File: src/rtl/ssd_scan.sv
// ssd_scan: eight-digit time-multiplexed seven-segment scanner for a common-anode display.
//   ssd_scan_clk   in  1  : clock, rising edge
//   ssd_scan_rst   in  1  : synchronous active-high reset
//   ssd_scan_en    in  1  : scan enable, low blanks and freezes the scan
//   ssd_scan_data  in  32 : eight hex nibbles, digit k = [4k+3:4k], digit 0 rightmost
//   ssd_scan_dp    in  8  : per-digit decimal-point request, active-high
//   ssd_scan_an    out 8  : anodes, active-low, one-hot-low while scanning
//   ssd_scan_seg   out 7  : cathodes {CG,CF,CE,CD,CC,CB,CA}, active-low
//   ssd_scan_dp_n  out 1  : decimal-point cathode, active-low
// Define SSD_SCAN_LZ_BLANK_EN to blank leading-zero digits (digit 0 always lit).
module ssd_scan #(
  parameter int REFRESH_DIV = 100000
) (
  input  logic        ssd_scan_clk,
  input  logic        ssd_scan_rst,
  input  logic        ssd_scan_en,
  input  logic [31:0] ssd_scan_data,
  input  logic [7:0]  ssd_scan_dp,
  output logic [7:0]  ssd_scan_an,
  output logic [6:0]  ssd_scan_seg,
  output logic        ssd_scan_dp_n
);
  localparam logic [19:0] LAST = 20'(REFRESH_DIV - 1);
  logic [19:0] div_cnt;
  logic [2:0]  idx;
  logic [31:0] snap_data;
  logic [7:0]  snap_dp;
  logic        load_pend;
  logic        tick, load, blank;
  logic [3:0]  nib;
  logic [6:0]  glyph;
  assign tick = div_cnt == LAST;
  // a fresh frame snapshot is taken on the edge that enters digit 0, or once after reset
  assign load = load_pend | (tick && idx == 3'd7);
  assign nib  = snap_data[{idx, 2'b00} +: 4];
  always_comb begin
    glyph = 7'h7F;
    case (nib)
      4'h0: glyph = 7'h40;
      4'h1: glyph = 7'h79;
      4'h2: glyph = 7'h24;
      4'h3: glyph = 7'h30;
      4'h4: glyph = 7'h19;
      4'h5: glyph = 7'h12;
      4'h6: glyph = 7'h02;
      4'h7: glyph = 7'h78;
      4'h8: glyph = 7'h00;
      4'h9: glyph = 7'h10;
      4'hA: glyph = 7'h08;
      4'hB: glyph = 7'h03;
      4'hC: glyph = 7'h46;
      4'hD: glyph = 7'h21;
      4'hE: glyph = 7'h06;
      default: glyph = 7'h0E;
    endcase
  end
`ifdef SSD_SCAN_LZ_BLANK_EN
  // blank when this digit and every more-significant digit is zero and no DP is requested
  assign blank = idx != 3'd0 && (snap_data >> {idx, 2'b00}) == 32'd0 && !snap_dp[idx];
`else
  assign blank = 1'b0;
`endif
  always_ff @(posedge ssd_scan_clk) begin
    if (ssd_scan_rst) begin
      div_cnt       <= '0;
      idx           <= '0;
      snap_data     <= '0;
      snap_dp       <= '0;
      load_pend     <= 1'b1;
      ssd_scan_an   <= 8'hFF;
      ssd_scan_seg  <= 7'h7F;
      ssd_scan_dp_n <= 1'b1;
    end else if (ssd_scan_en) begin
      div_cnt <= tick ? '0 : div_cnt + 20'd1;
      if (tick) idx <= idx + 3'd1;
      if (load) begin
        snap_data <= ssd_scan_data;
        snap_dp   <= ssd_scan_dp;
        load_pend <= 1'b0;
      end
      ssd_scan_an   <= blank ? 8'hFF : ~(8'd1 << idx);
      ssd_scan_seg  <= blank ? 7'h7F : glyph;
      ssd_scan_dp_n <= blank | ~snap_dp[idx];
    end else begin
      ssd_scan_an   <= 8'hFF;
      ssd_scan_seg  <= 7'h7F;
      ssd_scan_dp_n <= 1'b1;
    end
  end
endmodule

File: config.mk
export PLATFORM = asap7
export DESIGN_NAME = ssd_scan
export DESIGN_NICKNAME = d
export VERILOG_FILES = /design/src/rtl/ssd_scan.sv
export SDC_FILE = /design/constraint.sdc
export NUM_CORES = 1
export LEC_CHECK = 0
export BUFFER_PORTS_ARGS = -buffer_cell BUFx2_ASAP7_75t_R
export CELL_PAD_IN_SITES_DETAIL_PLACEMENT = 0
export CELL_PAD_IN_SITES_GLOBAL_PLACEMENT = 1
export CORE_AREA = 1 1 17.1 12.5
export CORNER = WC
export DETAILED_ROUTE_END_ITERATION = 6
export DIE_AREA = 0 0 18.1 13.5
export PLACE_DENSITY_LB_ADDON = 0.15
export SLEW_MARGIN = 20
export SYNTH_ARGS = -nofsm -noshare
export SYNTH_HDL_FRONTEND = slang
export SYNTH_SLANG_ARGS = --single-unit
File: constraint.sdc
# times in ps, capacitances in fF
create_clock -name ssd_scan_clk -period 1500 [get_ports ssd_scan_clk]
set_clock_uncertainty 20 [all_clocks]
set_input_delay 225 -clock ssd_scan_clk [delete_from_list [all_inputs] [get_ports ssd_scan_clk]]
set_output_delay 225 -clock ssd_scan_clk [all_outputs]
set_load 10 [all_outputs]
==> results.rst, run 1 <==
.. list-table::
   :header-rows: 1

   * - Metric
     - Value
   * - Detailed Routing Iterations Pass 1
     - 2
   * - Slack of the worst reg-to-reg path
     - 805 ps
   * - Part of the Yosys area used for sequential elements
     - 37.3%
   * - Arrival time at the worst endpoint
     - 789 ps
   * - Critical path, cell by cell
     - BUFx2 > INVx1 > OR4x1 > OR5x1 > OA21x2 > BUFx10 > BUFx10 > BUFx3 > NAND2x1 > OA211x2
   * - Antenna diode count
     - 0
   * - Main synth FF type
     - DFFHQNx1_ASAP7_75t_R
   * - Post-route clock period utilization
     - 49.2%
   * - Total non-filler cell area in the finished layout
     - 62.2 sq um
   * - Post-Syn Area per Cell
     - 0.138 sq um
   * - Routed vias
     - 3627
   * - Width of the die
     - 18.1 um
   * - Place WS
     - 676 ps
   * - Count of final setup violators
     - 0
   * - Maximum number of buffers from clock root to sink
     - 2
   * - Count of hold-fix buffers inserted at cts
     - 0
   * - Synth cell types
     - 35
   * - Overall power of the completed layout
     - 0.000104 W
   * - Initial standard-cell utilization of the core
     - 34.4%
   * - Adder-cell share of the synthesized area
     - 0.210%
   * - Final Hold Vio Count
     - 0
   * - Setup tns final
     - 0 ps
   * - Fmax
     - 1350 MHz
   * - Kind of cell adding the most delay to the critical path
     - buffers and inverters
   * - Total number of yosys warnings
     - 1
   * - DRC violations left
     - 0
   * - Crit-path slowest cell
     - OR4x1_ASAP7_75t_R
   * - Register bit count reported by yosys
     - 80
   * - Synthesized instance count
     - 453
   * - Category of the worst setup path launch point
     - input pin
   * - Count of H-tree levels built during CTS
     - 3
   * - Skew-Pair Late Insertion Delay
     - 94 ps
   * - Number of standard-cell rows in the floorplan
     - 42
   * - Die outline area
     - 244 sq um
   * - Total routing usage reported by global routing
     - 5.71%
   * - Hold WC Path Type
     - register to register
   * - Via-to-Cell Ratio
     - 6.62
   * - Setup repair after global routing missed its margin
     - false
   * - Final Critical Period
     - 738 ps
   * - Critical path fanouts, max
     - 43
   * - Number of port buffers
     - 58
   * - Maximum vdd drop
     - 0.00102 V
   * - Post-Place Cell Area
     - 59.6 sq um
   * - Cell seen most often among critical-path stages
     - BUFx10_ASAP7_75t_R
   * - Setup crit end kind
     - register
   * - Share of synthesized cell area in and, or, nand and nor gates
     - 23.6%
   * - Number of buffer and inverter instances along the worst setup path
     - 5
   * - Syn_nets
     - 496
   * - Number of buffers added by the clock tree synthesis step
     - 9
   * - Final critical-path setup slack
     - 762 ps
   * - Parity-gate share of the synthesized area counting xor and xnor cells
     - 3.08%
   * - DRT antenna net count
     - 0
   * - Fraction of registers with async set/reset
     - 0%
   * - Quantity of gates resized following cts
     - 0
   * - Maximum number of pins on one net before global-route repair
     - 51
   * - Ratio of cells with drive above 1 in the final layout
     - 40.7%
   * - Syn Std Cell Area
     - 62.5 sq um
   * - Top cells by area, synth
     - DFFHQNx1_ASAP7_75t_R, OA211x2_ASAP7_75t_R, NAND2x1_ASAP7_75t_R
   * - Outcome
     - finished, final reports clean
   * - Number of maximum-capacitance constraint violations
     - 0
   * - Count of routing violations after the opening detailed-route iteration
     - 144
   * - Sum of net half-perimeters after detailed placement
     - 776 um
   * - Buffer type at the clock tree root
     - BUFx4_ASAP7_75t_R
   * - Congestion Overflow GR
     - 0
   * - Global-route wire length before repair
     - 1720 um
   * - Routed length per instance
     - 2.04 um
   * - Number of pins with negative max-slew slack in the final report
     - 0
   * - Power per unit of standard cell area
     - 1670 mW/mm^2
   * - Max stage delay on crit path
     - 93 ps
   * - Post-CTS setup buffer count
     - 0
   * - Leakage power
     - 731 nW
   * - Count leader, synth
     - DFFHQNx1_ASAP7_75t_R
   * - Number of nets in the layout
     - 503
   * - Ports placed on the boundary
     - 59
   * - Relative area change from synthesis to final layout
     - -0.560%
   * - Overall die height
     - 13.5 um
   * - Slew at the pin closest to its max-slew limit
     - 185 ps
   * - Share of the synthesized area in the top cell type
     - 37.3%
   * - Number of sinks handled by clock tree synthesis
     - 80
   * - Required time reported for the critical path endpoint
     - 1551 ps
   * - Global placement routability congestion
     - 0.538
   * - Main combinational cell family by area after synthesis
     - simple AND/OR/NAND/NOR gates
   * - Slew Limit Headroom
     - 42.1%
   * - CTS tree
     - built
   * - List of most frequent post-synthesis cells
     - DFFHQNx1_ASAP7_75t_R, NAND2x1_ASAP7_75t_R, OA211x2_ASAP7_75t_R
   * - Wire length after detailed routing
     - 1120 um
   * - Most area-hungry cell type in the Yosys netlist
     - DFFHQNx1_ASAP7_75t_R
   * - Via count of the first global-routing pass
     - 3370
   * - Core Box Area
     - 182 sq um
   * - Post-synthesis compound-gate area fraction
     - 17.1%
   * - Reg clk slew, reported paths
     - 37 ps
   * - WS Path Type
     - input pin to register
[report_power, final]
part           internal (W)  switching, W  total (W)  leakage (nW)
combinational    0.00000786    0.00000734  0.0000157           471
sequential        0.0000524    0.00000171  0.0000544           227
clock             0.0000172     0.0000166  0.0000339          32.4
total             0.0000775     0.0000257   0.000104           731
[flip-flops by register name, summed over array words and instances (netlist names)]
register	cells
div_cnt	20
idx	3
load_pend	1
snap_data	32
snap_dp	8
ssd_scan_an	8
ssd_scan_dp_n	1
ssd_scan_seg	7
[kinds of logic (layout without fill, tap and decap cells)]
family,count (synthesis),count (layout)
AND/OR/NAND/NOR,161,161
XOR/XNOR,12,12
buffers and inverters,110,121
flip-flops,80,80
adder cells (fa/ha/maj),1,1
AO/OA/AOI/OAI,89,89
[cell usage in the layout (no fill, tap or decap), types with 9 or more instances in the layout]
cell                   n
NAND2x1_ASAP7_75t_R   74
INVx1_ASAP7_75t_R     40
AND2x2_ASAP7_75t_R    19
OA211x2_ASAP7_75t_R   60
BUFx2_ASAP7_75t_R     61
AND3x1_ASAP7_75t_R    13
OR4x1_ASAP7_75t_R     12
DFFHQNx1_ASAP7_75t_R  79
OR3x1_ASAP7_75t_R     22
BUFx4_ASAP7_75t_R      9
[cell type report]
| cell class | count | area, sq um |
|---|---|---|
| Inverter | 41 | 1.81 |
| Timing Repair Buffer | 65 | 5.22 |
| Tap cell | 84 | 2.45 |
| Sequential cell | 80 | 23.3 |
| Clock buffer | 14 | 1.78 |
| Fill cell | 882 | 120 |
| Clock inverter | 1 | 0.0729 |
| Multi-Input combinational cell | 263 | 27.5 |
[layer usage]
layer	part of all wire [%]	wire [um]	global-route usage, %
M7	0	0	0
M4	7.4	83	2.87
M2	49	547	14.4
M6	0	0	0
M3	40	448	9.04
M5	3.7	41	2.00
[stage by stage]
step	cells	utilization (%)	hold slack [ps]
CTS	544	33.8	60.0
global route	548	34.2	61.5
detailed placement	529	32.8	59.9
global placement	529	32.8	60.4
floorplan	453	-	53.9
finish	548	34.2	58.0
[worst paths after layout]
kind | end | cells past startpoint | start
worst max register to register | snap_data[13] | 9 | div_cnt[15]
worst min register to register | load_pend | 1 | load_pend
worst max-delay path | snap_data[13] | 10 | ssd_scan_en
worst min-delay path | load_pend | 1 | load_pend
No activity file was read; power rests on OpenSTA's default activity.
==> run 2, diff against run 1 <==
--- a/config.mk
+++ b/config.mk
@@ -5,13 +5,14 @@
 export SDC_FILE = /design/constraint.sdc
 export NUM_CORES = 1
 export LEC_CHECK = 0
+export ABC_AREA = 1
 export BUFFER_PORTS_ARGS = -buffer_cell BUFx2_ASAP7_75t_R
 export CELL_PAD_IN_SITES_DETAIL_PLACEMENT = 0
 export CELL_PAD_IN_SITES_GLOBAL_PLACEMENT = 1
-export CORE_AREA = 1 1 17.1 12.5
+export CORE_AREA = 1 1 19.4 14.1
 export CORNER = WC
 export DETAILED_ROUTE_END_ITERATION = 6
-export DIE_AREA = 0 0 18.1 13.5
+export DIE_AREA = 0 0 20.4 15.1
 export PLACE_DENSITY_LB_ADDON = 0.15
 export SLEW_MARGIN = 20
 export SYNTH_ARGS = -nofsm -noshare
==> constraint.sdc (replaced) <==
# times in ps, capacitances in fF
create_clock -name ssd_scan_clk -period 760 [get_ports ssd_scan_clk]
set_clock_uncertainty 20 [all_clocks]
set_input_delay 114 -clock ssd_scan_clk [delete_from_list [all_inputs] [get_ports ssd_scan_clk]]
set_output_delay 114 -clock ssd_scan_clk [all_outputs]
set_load 10 [all_outputs]
==> results.rst, run 2 <==
.. list-table::
   :header-rows: 1

   * - Metric
     - Value
   * - Final Critical Period
     - 556 ps
   * - Synthesized instance count
     - 596
   * - Category of the worst setup path launch point
     - register
   * - Number of port buffers
     - 58
   * - Final Hold Vio Count
     - 0
   * - Main combinational cell family by area after synthesis
     - simple AND/OR/NAND/NOR gates
   * - Number of sinks handled by clock tree synthesis
     - 80
   * - Placed instance count
     - 727
   * - Global-route wire length before repair
     - 2410 um
   * - Slew at the pin closest to its max-slew limit
     - 226 ps
   * - Total number of yosys warnings
     - 1
   * - Initial standard-cell utilization of the core
     - 34.1%
   * - Critical path fanouts, max
     - 19
   * - Post-CTS setup buffer count
     - 0
   * - Arrival time at the worst endpoint
     - 608 ps
   * - Routed vias
     - 4757
   * - Top cells by area, synth
     - DFFHQNx1_ASAP7_75t_R, NAND3x2_ASAP7_75t_R, AOI21x1_ASAP7_75t_R
   * - Post-route clock period utilization
     - 73.2%
   * - Wire length after detailed routing
     - 1510 um
   * - Routed length per instance
     - 2.03 um
   * - Count of final setup violators
     - 0
   * - Outcome
     - finished, final reports clean
   * - DRC violations left
     - 0
   * - Die outline area
     - 308 sq um
   * - Relative area change from synthesis to final layout
     - 6.95%
   * - Synth cell types
     - 35
   * - Number of maximum-capacitance constraint violations
     - 0
   * - Number of pins with negative max-slew slack in the final report
     - 0
   * - Fmax
     - 1800 MHz
   * - Width of the die
     - 20.4 um
   * - Most used cells in the layout excluding fill and tap cells
     - INVx1_ASAP7_75t_R, DFFHQNx1_ASAP7_75t_R, AOI21x1_ASAP7_75t_R
   * - Buffer type at the clock tree root
     - BUFx4_ASAP7_75t_R
   * - Setup crit end kind
     - register
   * - Power per unit of standard cell area
     - 2440 mW/mm^2
   * - Number of buffers added by the clock tree synthesis step
     - 9
   * - Number of standard-cell rows in the floorplan
     - 48
   * - Parity-gate share of the synthesized area counting xor and xnor cells
     - 0.988%
   * - Via-to-Cell Ratio
     - 6.40
   * - Main synth FF type
     - DFFHQNx1_ASAP7_75t_R
   * - Setup repair after global routing missed its margin
     - false
   * - Syn_nets
     - 639
   * - Overall die height
     - 15.1 um
   * - Worst hold margin
     - 35.7 ps
   * - DRT antenna net count
     - 0
   * - Filler cell count
     - 1140
   * - Sum of net half-perimeters after detailed placement
     - 1190 um
   * - Slew Limit Headroom
     - 29.3%
   * - Overall power of the completed layout
     - 0.000212 W
   * - Via count of the first global-routing pass
     - 4651
   * - Count of routing violations after the opening detailed-route iteration
     - 80
   * - Count of hold-fix buffers inserted at cts
     - 0
   * - Final critical-path setup slack
     - 204 ps
   * - Adder-cell share of the synthesized area
     - 0%
   * - Skew-Pair Late Insertion Delay
     - 95 ps
   * - Antenna diode count
     - 0
   * - Setup tns final
     - 0 ps
   * - Total routing usage reported by global routing
     - 6.26%
   * - Post-Syn Area per Cell
     - 0.136 sq um
   * - Maximum number of buffers from clock root to sink
     - 2
   * - Share of synthesized cell area in and, or, nand and nor gates
     - 34.9%
   * - List of most frequent post-synthesis cells
     - INVx1_ASAP7_75t_R, DFFHQNx1_ASAP7_75t_R, AOI21x1_ASAP7_75t_R
   * - Core Box Area
     - 238 sq um
   * - Number of nets in the layout
     - 685
   * - Leakage power
     - 926 nW
   * - Most area-hungry cell type in the Yosys netlist
     - DFFHQNx1_ASAP7_75t_R
   * - Share of the synthesized area in the top cell type
     - 28.7%
   * - Congestion Overflow GR
     - 0
   * - Ports placed on the boundary
     - 59
   * - Part of the Yosys area used for sequential elements
     - 28.7%
   * - Post-synthesis compound-gate area fraction
     - 24.3%
   * - CTS tree
     - built
   * - Required time reported for the critical path endpoint
     - 812 ps
   * - Maximum vdd drop
     - 0.000755 V
   * - Count leader, synth
     - INVx1_ASAP7_75t_R
   * - Place WS
     - 207 ps
   * - Most frequent standard cell in the layout excluding fill and tap cells
     - INVx1_ASAP7_75t_R
   * - Quantity of gates resized following cts
     - 0
   * - Fraction of registers with async set/reset
     - 0%
   * - Top reg by flops
     - snap_data
   * - Count of H-tree levels built during CTS
     - 3
   * - Max reg flops
     - 32
   * - Reg clk slew, reported paths
     - 40 ps
   * - Register bit count reported by yosys
     - 80
   * - Detailed Routing Iterations Pass 1
     - 3
   * - Maximum number of pins on one net before global-route repair
     - 30
   * - Hold WC Path Type
     - input pin to register
   * - Slack of the worst reg-to-reg path
     - 204 ps
   * - Number of standard cells in the final layout excluding fillers
     - 743
   * - Syn Std Cell Area
     - 81.2 sq um
   * - Ratio of cells with drive above 1 in the final layout
     - 27.5%
   * - WS Path Type
     - register to register
   * - Global placement routability congestion
     - 0.557
   * - Biggest registers after layout
     - snap_data x32, div_cnt x20
[run 2: changes by cell type in the layout (fill, tap and decap cells not counted), moves of 10 or more]
| cell | previous run | this run |
|---|---|---|
| NOR2x1_ASAP7_75t_R | 4 | 56 |
| OR4x1_ASAP7_75t_R | 12 | 1 |
| INVx1_ASAP7_75t_R | 40 | 90 |
| OA211x2_ASAP7_75t_R | 60 | 2 |
| OAI21x1_ASAP7_75t_R | 5 | 71 |
| AOI21x1_ASAP7_75t_R | 1 | 77 |
| OR3x1_ASAP7_75t_R | 22 | 5 |
| NAND2x1_ASAP7_75t_R | 74 | 47 |
| NAND3x2_ASAP7_75t_R | 0 | 40 |
| NAND3x1_ASAP7_75t_R | 0 | 10 |
[run 2: per-layer routing]
metal / wire length [um] / global-route usage [%]
M6: 0 / 0
M5: 37 / 1.60
M3: 598 / 9.83
M2: 783 / 17.4
M7: 0 / 0
M4: 90 / 2.08
[run 2: cell families (layout without fill, tap and decap cells)]
kind of cell    count (synthesis)  count (layout)
buf+inv                       134             185
simple gates                  207             207
xor+xnor                        5               5
compound gates                170             170
flops                          80              80
[run 2: layout make-up]
class | instances | area, sq um | share of cell area [%]
Clock inverter | 4 | 0.292 | 0.336
Sequential cell | 80 | 23.4 | 26.9
Multi-Input combinational cell | 382 | 48.8 | 56.3
Inverter | 98 | 4.51 | 5.19
Clock buffer | 12 | 1.55 | 1.78
Tap cell | 96 | 2.80 | 3.22
Timing Repair Buffer | 71 | 5.48 | 6.31
[run 2: path summary, 6_finish.rpt]
kind	startpoint	cells past startpoint	end
setup / recovery	idx[0]	9	ssd_scan_seg[2]
hold / removal	ssd_scan_data[31]	3	snap_data[31]
setup reg to reg	idx[0]	9	ssd_scan_seg[2]
hold reg to reg	snap_dp[2]	3	snap_dp[2]
[run 2: metrics by stage]
step,cell area (sq um),utilization [%]
6_report,86.8,36.5
5_1_grt,86.8,36.5
4_1_cts,86.8,36.5
3_5_place_dp,85.0,35.7
3_3_place_gp,85.0,35.7
2_1_floorplan,81.2,-
[run 2: critical path: stages (launching register included)]
cell and delay [ps]:
DFFHQNx2_ASAP7_75t_R 164, BUFx6f_ASAP7_75t_R 71, INVx6_ASAP7_75t_R 40, NOR2x1_ASAP7_75t_R 28, OAI21x1_ASAP7_75t_R 23, AOI21x1_ASAP7_75t_R 30, NOR2x2_ASAP7_75t_R 44, NOR2x1_ASAP7_75t_R 45
OA21x2_ASAP7_75t_R 45, OAI21x1_ASAP7_75t_R 12
[run 2: power by group]
group          switching [W]  internal [W]
combinational      0.0000272     0.0000134
sequential        0.00000188      0.000102
clock              0.0000348     0.0000316
==> run 3, diff against run 2 <==
==> constraint.sdc (replaced) <==
# times in ps, capacitances in fF
create_clock -name ssd_scan_clk -period 520 [get_ports ssd_scan_clk]
set_clock_uncertainty 20 [all_clocks]
set_input_delay 78 -clock ssd_scan_clk [delete_from_list [all_inputs] [get_ports ssd_scan_clk]]
set_output_delay 78 -clock ssd_scan_clk [all_outputs]
set_load 10 [all_outputs]
==> results.rst, run 3 (synthesized netlist as in run 2, its figures left out) <==
.. list-table::
   :header-rows: 1

   * - Metric
     - Value
   * - Wire length after detailed routing
     - 1550 um
   * - Kind of cell adding the most delay to the critical path
     - flip-flops
   * - Maximum number of buffers from clock root to sink
     - 2
   * - Final Critical Period
     - 501 ps
   * - Die outline area
     - 308 sq um
   * - Detailed Routing Iterations Pass 1
     - 3
   * - Core Box Area
     - 238 sq um
   * - Number of buffer and inverter instances along the worst setup path
     - 1
   * - Ports placed on the boundary
     - 59
   * - Buffer type at the clock tree root
     - BUFx4_ASAP7_75t_R
   * - Comb power frac
     - 19.3%
   * - Ratio of cells with drive above 1 in the final layout
     - 32.2%
   * - Max stage delay on crit path
     - 128 ps
   * - Quantity of gates resized following cts
     - 0
   * - Fmax
     - 2000 MHz
   * - Number of port buffers
     - 58
   * - DRC violations left
     - 0
   * - Initial standard-cell utilization of the core
     - 34.1%
   * - Count of H-tree levels built during CTS
     - 3
   * - Hold WC Path Type
     - input pin to register
   * - Power per unit of standard cell area
     - 3690 mW/mm^2
   * - Slew Limit Headroom
     - 23.4%
   * - Relative area change from synthesis to final layout
     - 11.8%
   * - Required time reported for the critical path endpoint
     - 572 ps
   * - Place WS
     - 30.4 ps
   * - Final critical-path setup slack
     - 19.3 ps
   * - Proportion of power drawn by flip-flops and latches
     - 45.5%
   * - Maximum number of pins on one net before global-route repair
     - 36
   * - Critical path fanouts, max
     - 28
   * - Global placement routability congestion
     - 0.537
   * - Slew at the pin closest to its max-slew limit
     - 245 ps
   * - Overall die height
     - 15.1 um
   * - Routed vias
     - 5002
   * - Congestion Overflow GR
     - 0
   * - Setup crit end kind
     - register
   * - Top reg by flops
     - snap_data
   * - Cells on worst reg2reg path
     - 8
   * - Count of final setup violators
     - 0
   * - Post-Place Cell Area
     - 85.7 sq um
   * - Critical path, cell by cell
     - BUFx6f > NOR2x1 > OAI21x1 > AOI21x1 > NOR2x2 > NOR2x1 > OA21x2 > OAI21x1
   * - Number of standard-cell rows in the floorplan
     - 48
   * - Number of sinks handled by clock tree synthesis
     - 80
   * - Max reg flops
     - 32
   * - Final Hold Vio Count
     - 0
   * - Number of pins with negative max-slew slack in the final report
     - 0
   * - Reg clk slew, reported paths
     - 41 ps
   * - Post-route clock period utilization
     - 96.3%
   * - Via count of the first global-routing pass
     - 4830
   * - Sw Ratio
     - 28.5%
   * - Most frequent standard cell in the layout excluding fill and tap cells
     - BUFx2_ASAP7_75t_R
   * - Total routing usage reported by global routing
     - 6.50%
   * - Count of routing violations after the opening detailed-route iteration
     - 108
   * - Outcome
     - finished, final reports clean
   * - Maximum vdd drop
     - 0.00120 V
   * - Switching power total
     - 0.0000954 W
   * - Biggest registers after layout
     - snap_data x32, div_cnt x20
   * - Antenna diode count
     - 0
   * - DRT antenna net count
     - 0
   * - Via-to-Cell Ratio
     - 6.35
   * - Leakage power
     - 987 nW
   * - Total non-filler cell area in the finished layout
     - 90.7 sq um
   * - Crit-path slowest cell
     - DFFHQNx2_ASAP7_75t_R
   * - Number of buffers added by the clock tree synthesis step
     - 9
   * - Setup tns final
     - 0 ps
   * - Number of maximum-capacitance constraint violations
     - 0
   * - Internal power consumption
     - 0.000238 W
   * - Path length in cells of the critical path
     - 8
   * - CTS tree
     - built
   * - Count of cells along the worst hold path
     - 3
   * - Number of nets in the layout
     - 730
   * - Width of the die
     - 20.4 um
   * - Sum of net half-perimeters after detailed placement
     - 1180 um
   * - Setup repair after global routing missed its margin
     - false
   * - Arrival time at the worst endpoint
     - 553 ps
   * - Part of the total power dissipated in the clock network
     - 35.2%
   * - Global-route wire length before repair
     - 2490 um
   * - WS Path Type
     - register to register
   * - Skew-Pair Late Insertion Delay
     - 96 ps
   * - Most used cells in the layout excluding fill and tap cells
     - BUFx2_ASAP7_75t_R, INVx1_ASAP7_75t_R, DFFHQNx1_ASAP7_75t_R
   * - Overall power of the completed layout
     - 0.000335 W
   * - Category of the worst setup path launch point
     - register
   * - Routed length per instance
     - 1.96 um
run 3: cell types whose count changed in the layout (fill, tap and decap cells not counted), sizes merged:
cell | previous run | this run
INV | 102 | 100
BUF | 83 | 130
run 3: tightest hold or removal path, stage by stage:
cell and delay (ps):
BUFx2_ASAP7_75t_R 27, NAND3x2_ASAP7_75t_R 25, AOI21x1_ASAP7_75t_R 15
run 3: cell type report:
cell class / count / area (sq um)
tap: 96 / 2.80
timing repair buffer: 116 / 8.91
inverter: 98 / 4.51
clock buffer: 14 / 2.19
fill: 1154 / 147
multi-input combinational: 382 / 48.8
clock inverter: 2 / 0.146
sequential: 80 / 23.4
run 3: path summary, 6_finish.rpt:
check                      start         endpoint  slack [ps]
hold reg to reg       snap_dp[2]       snap_dp[2]          73
hold / removal    ssd_scan_dp[7]       snap_dp[7]           7
setup / recovery          idx[0]  ssd_scan_seg[2]          19
setup reg to reg          idx[0]  ssd_scan_seg[2]          19
run 3: metal layers:
metal  vias to the layer above  track usage, %  wire [um]
M5                           0            1.70         36
M4                          32            2.12         92
M6                           0               0          0
M1                        2063               -          -
M2                        2750            17.8        779
M3                         157            10.4        638
M7                           -               0          0
run 3: power by group through the flow:
stage	clock network (W)	registers (W)	logic (W)
after floorplan	0	0.000157	0.0000510
after global placement	0	0.000158	0.0000614
after detailed placement	0	0.000158	0.0000616
after CTS	0.000121	0.000152	0.0000640
after global routing	0.000125	0.000152	0.0000683
final	0.000118	0.000152	0.0000646
run 3: what timing repair did:
action                    CTS  global route
setup buffers               0             0
hold endpoints to repair   23            14
hold buffers               23            14
run 3: stage by stage:
step	cells	utilization (%)	hold slack, ps
2_1_floorplan	596	-	69.9
3_3_place_gp	735	36.0	71.6
3_5_place_dp	735	36.0	74.1
4_1_cts	774	37.7	0.0361
5_1_grt	788	38.1	0.542
6_report	788	38.1	6.67
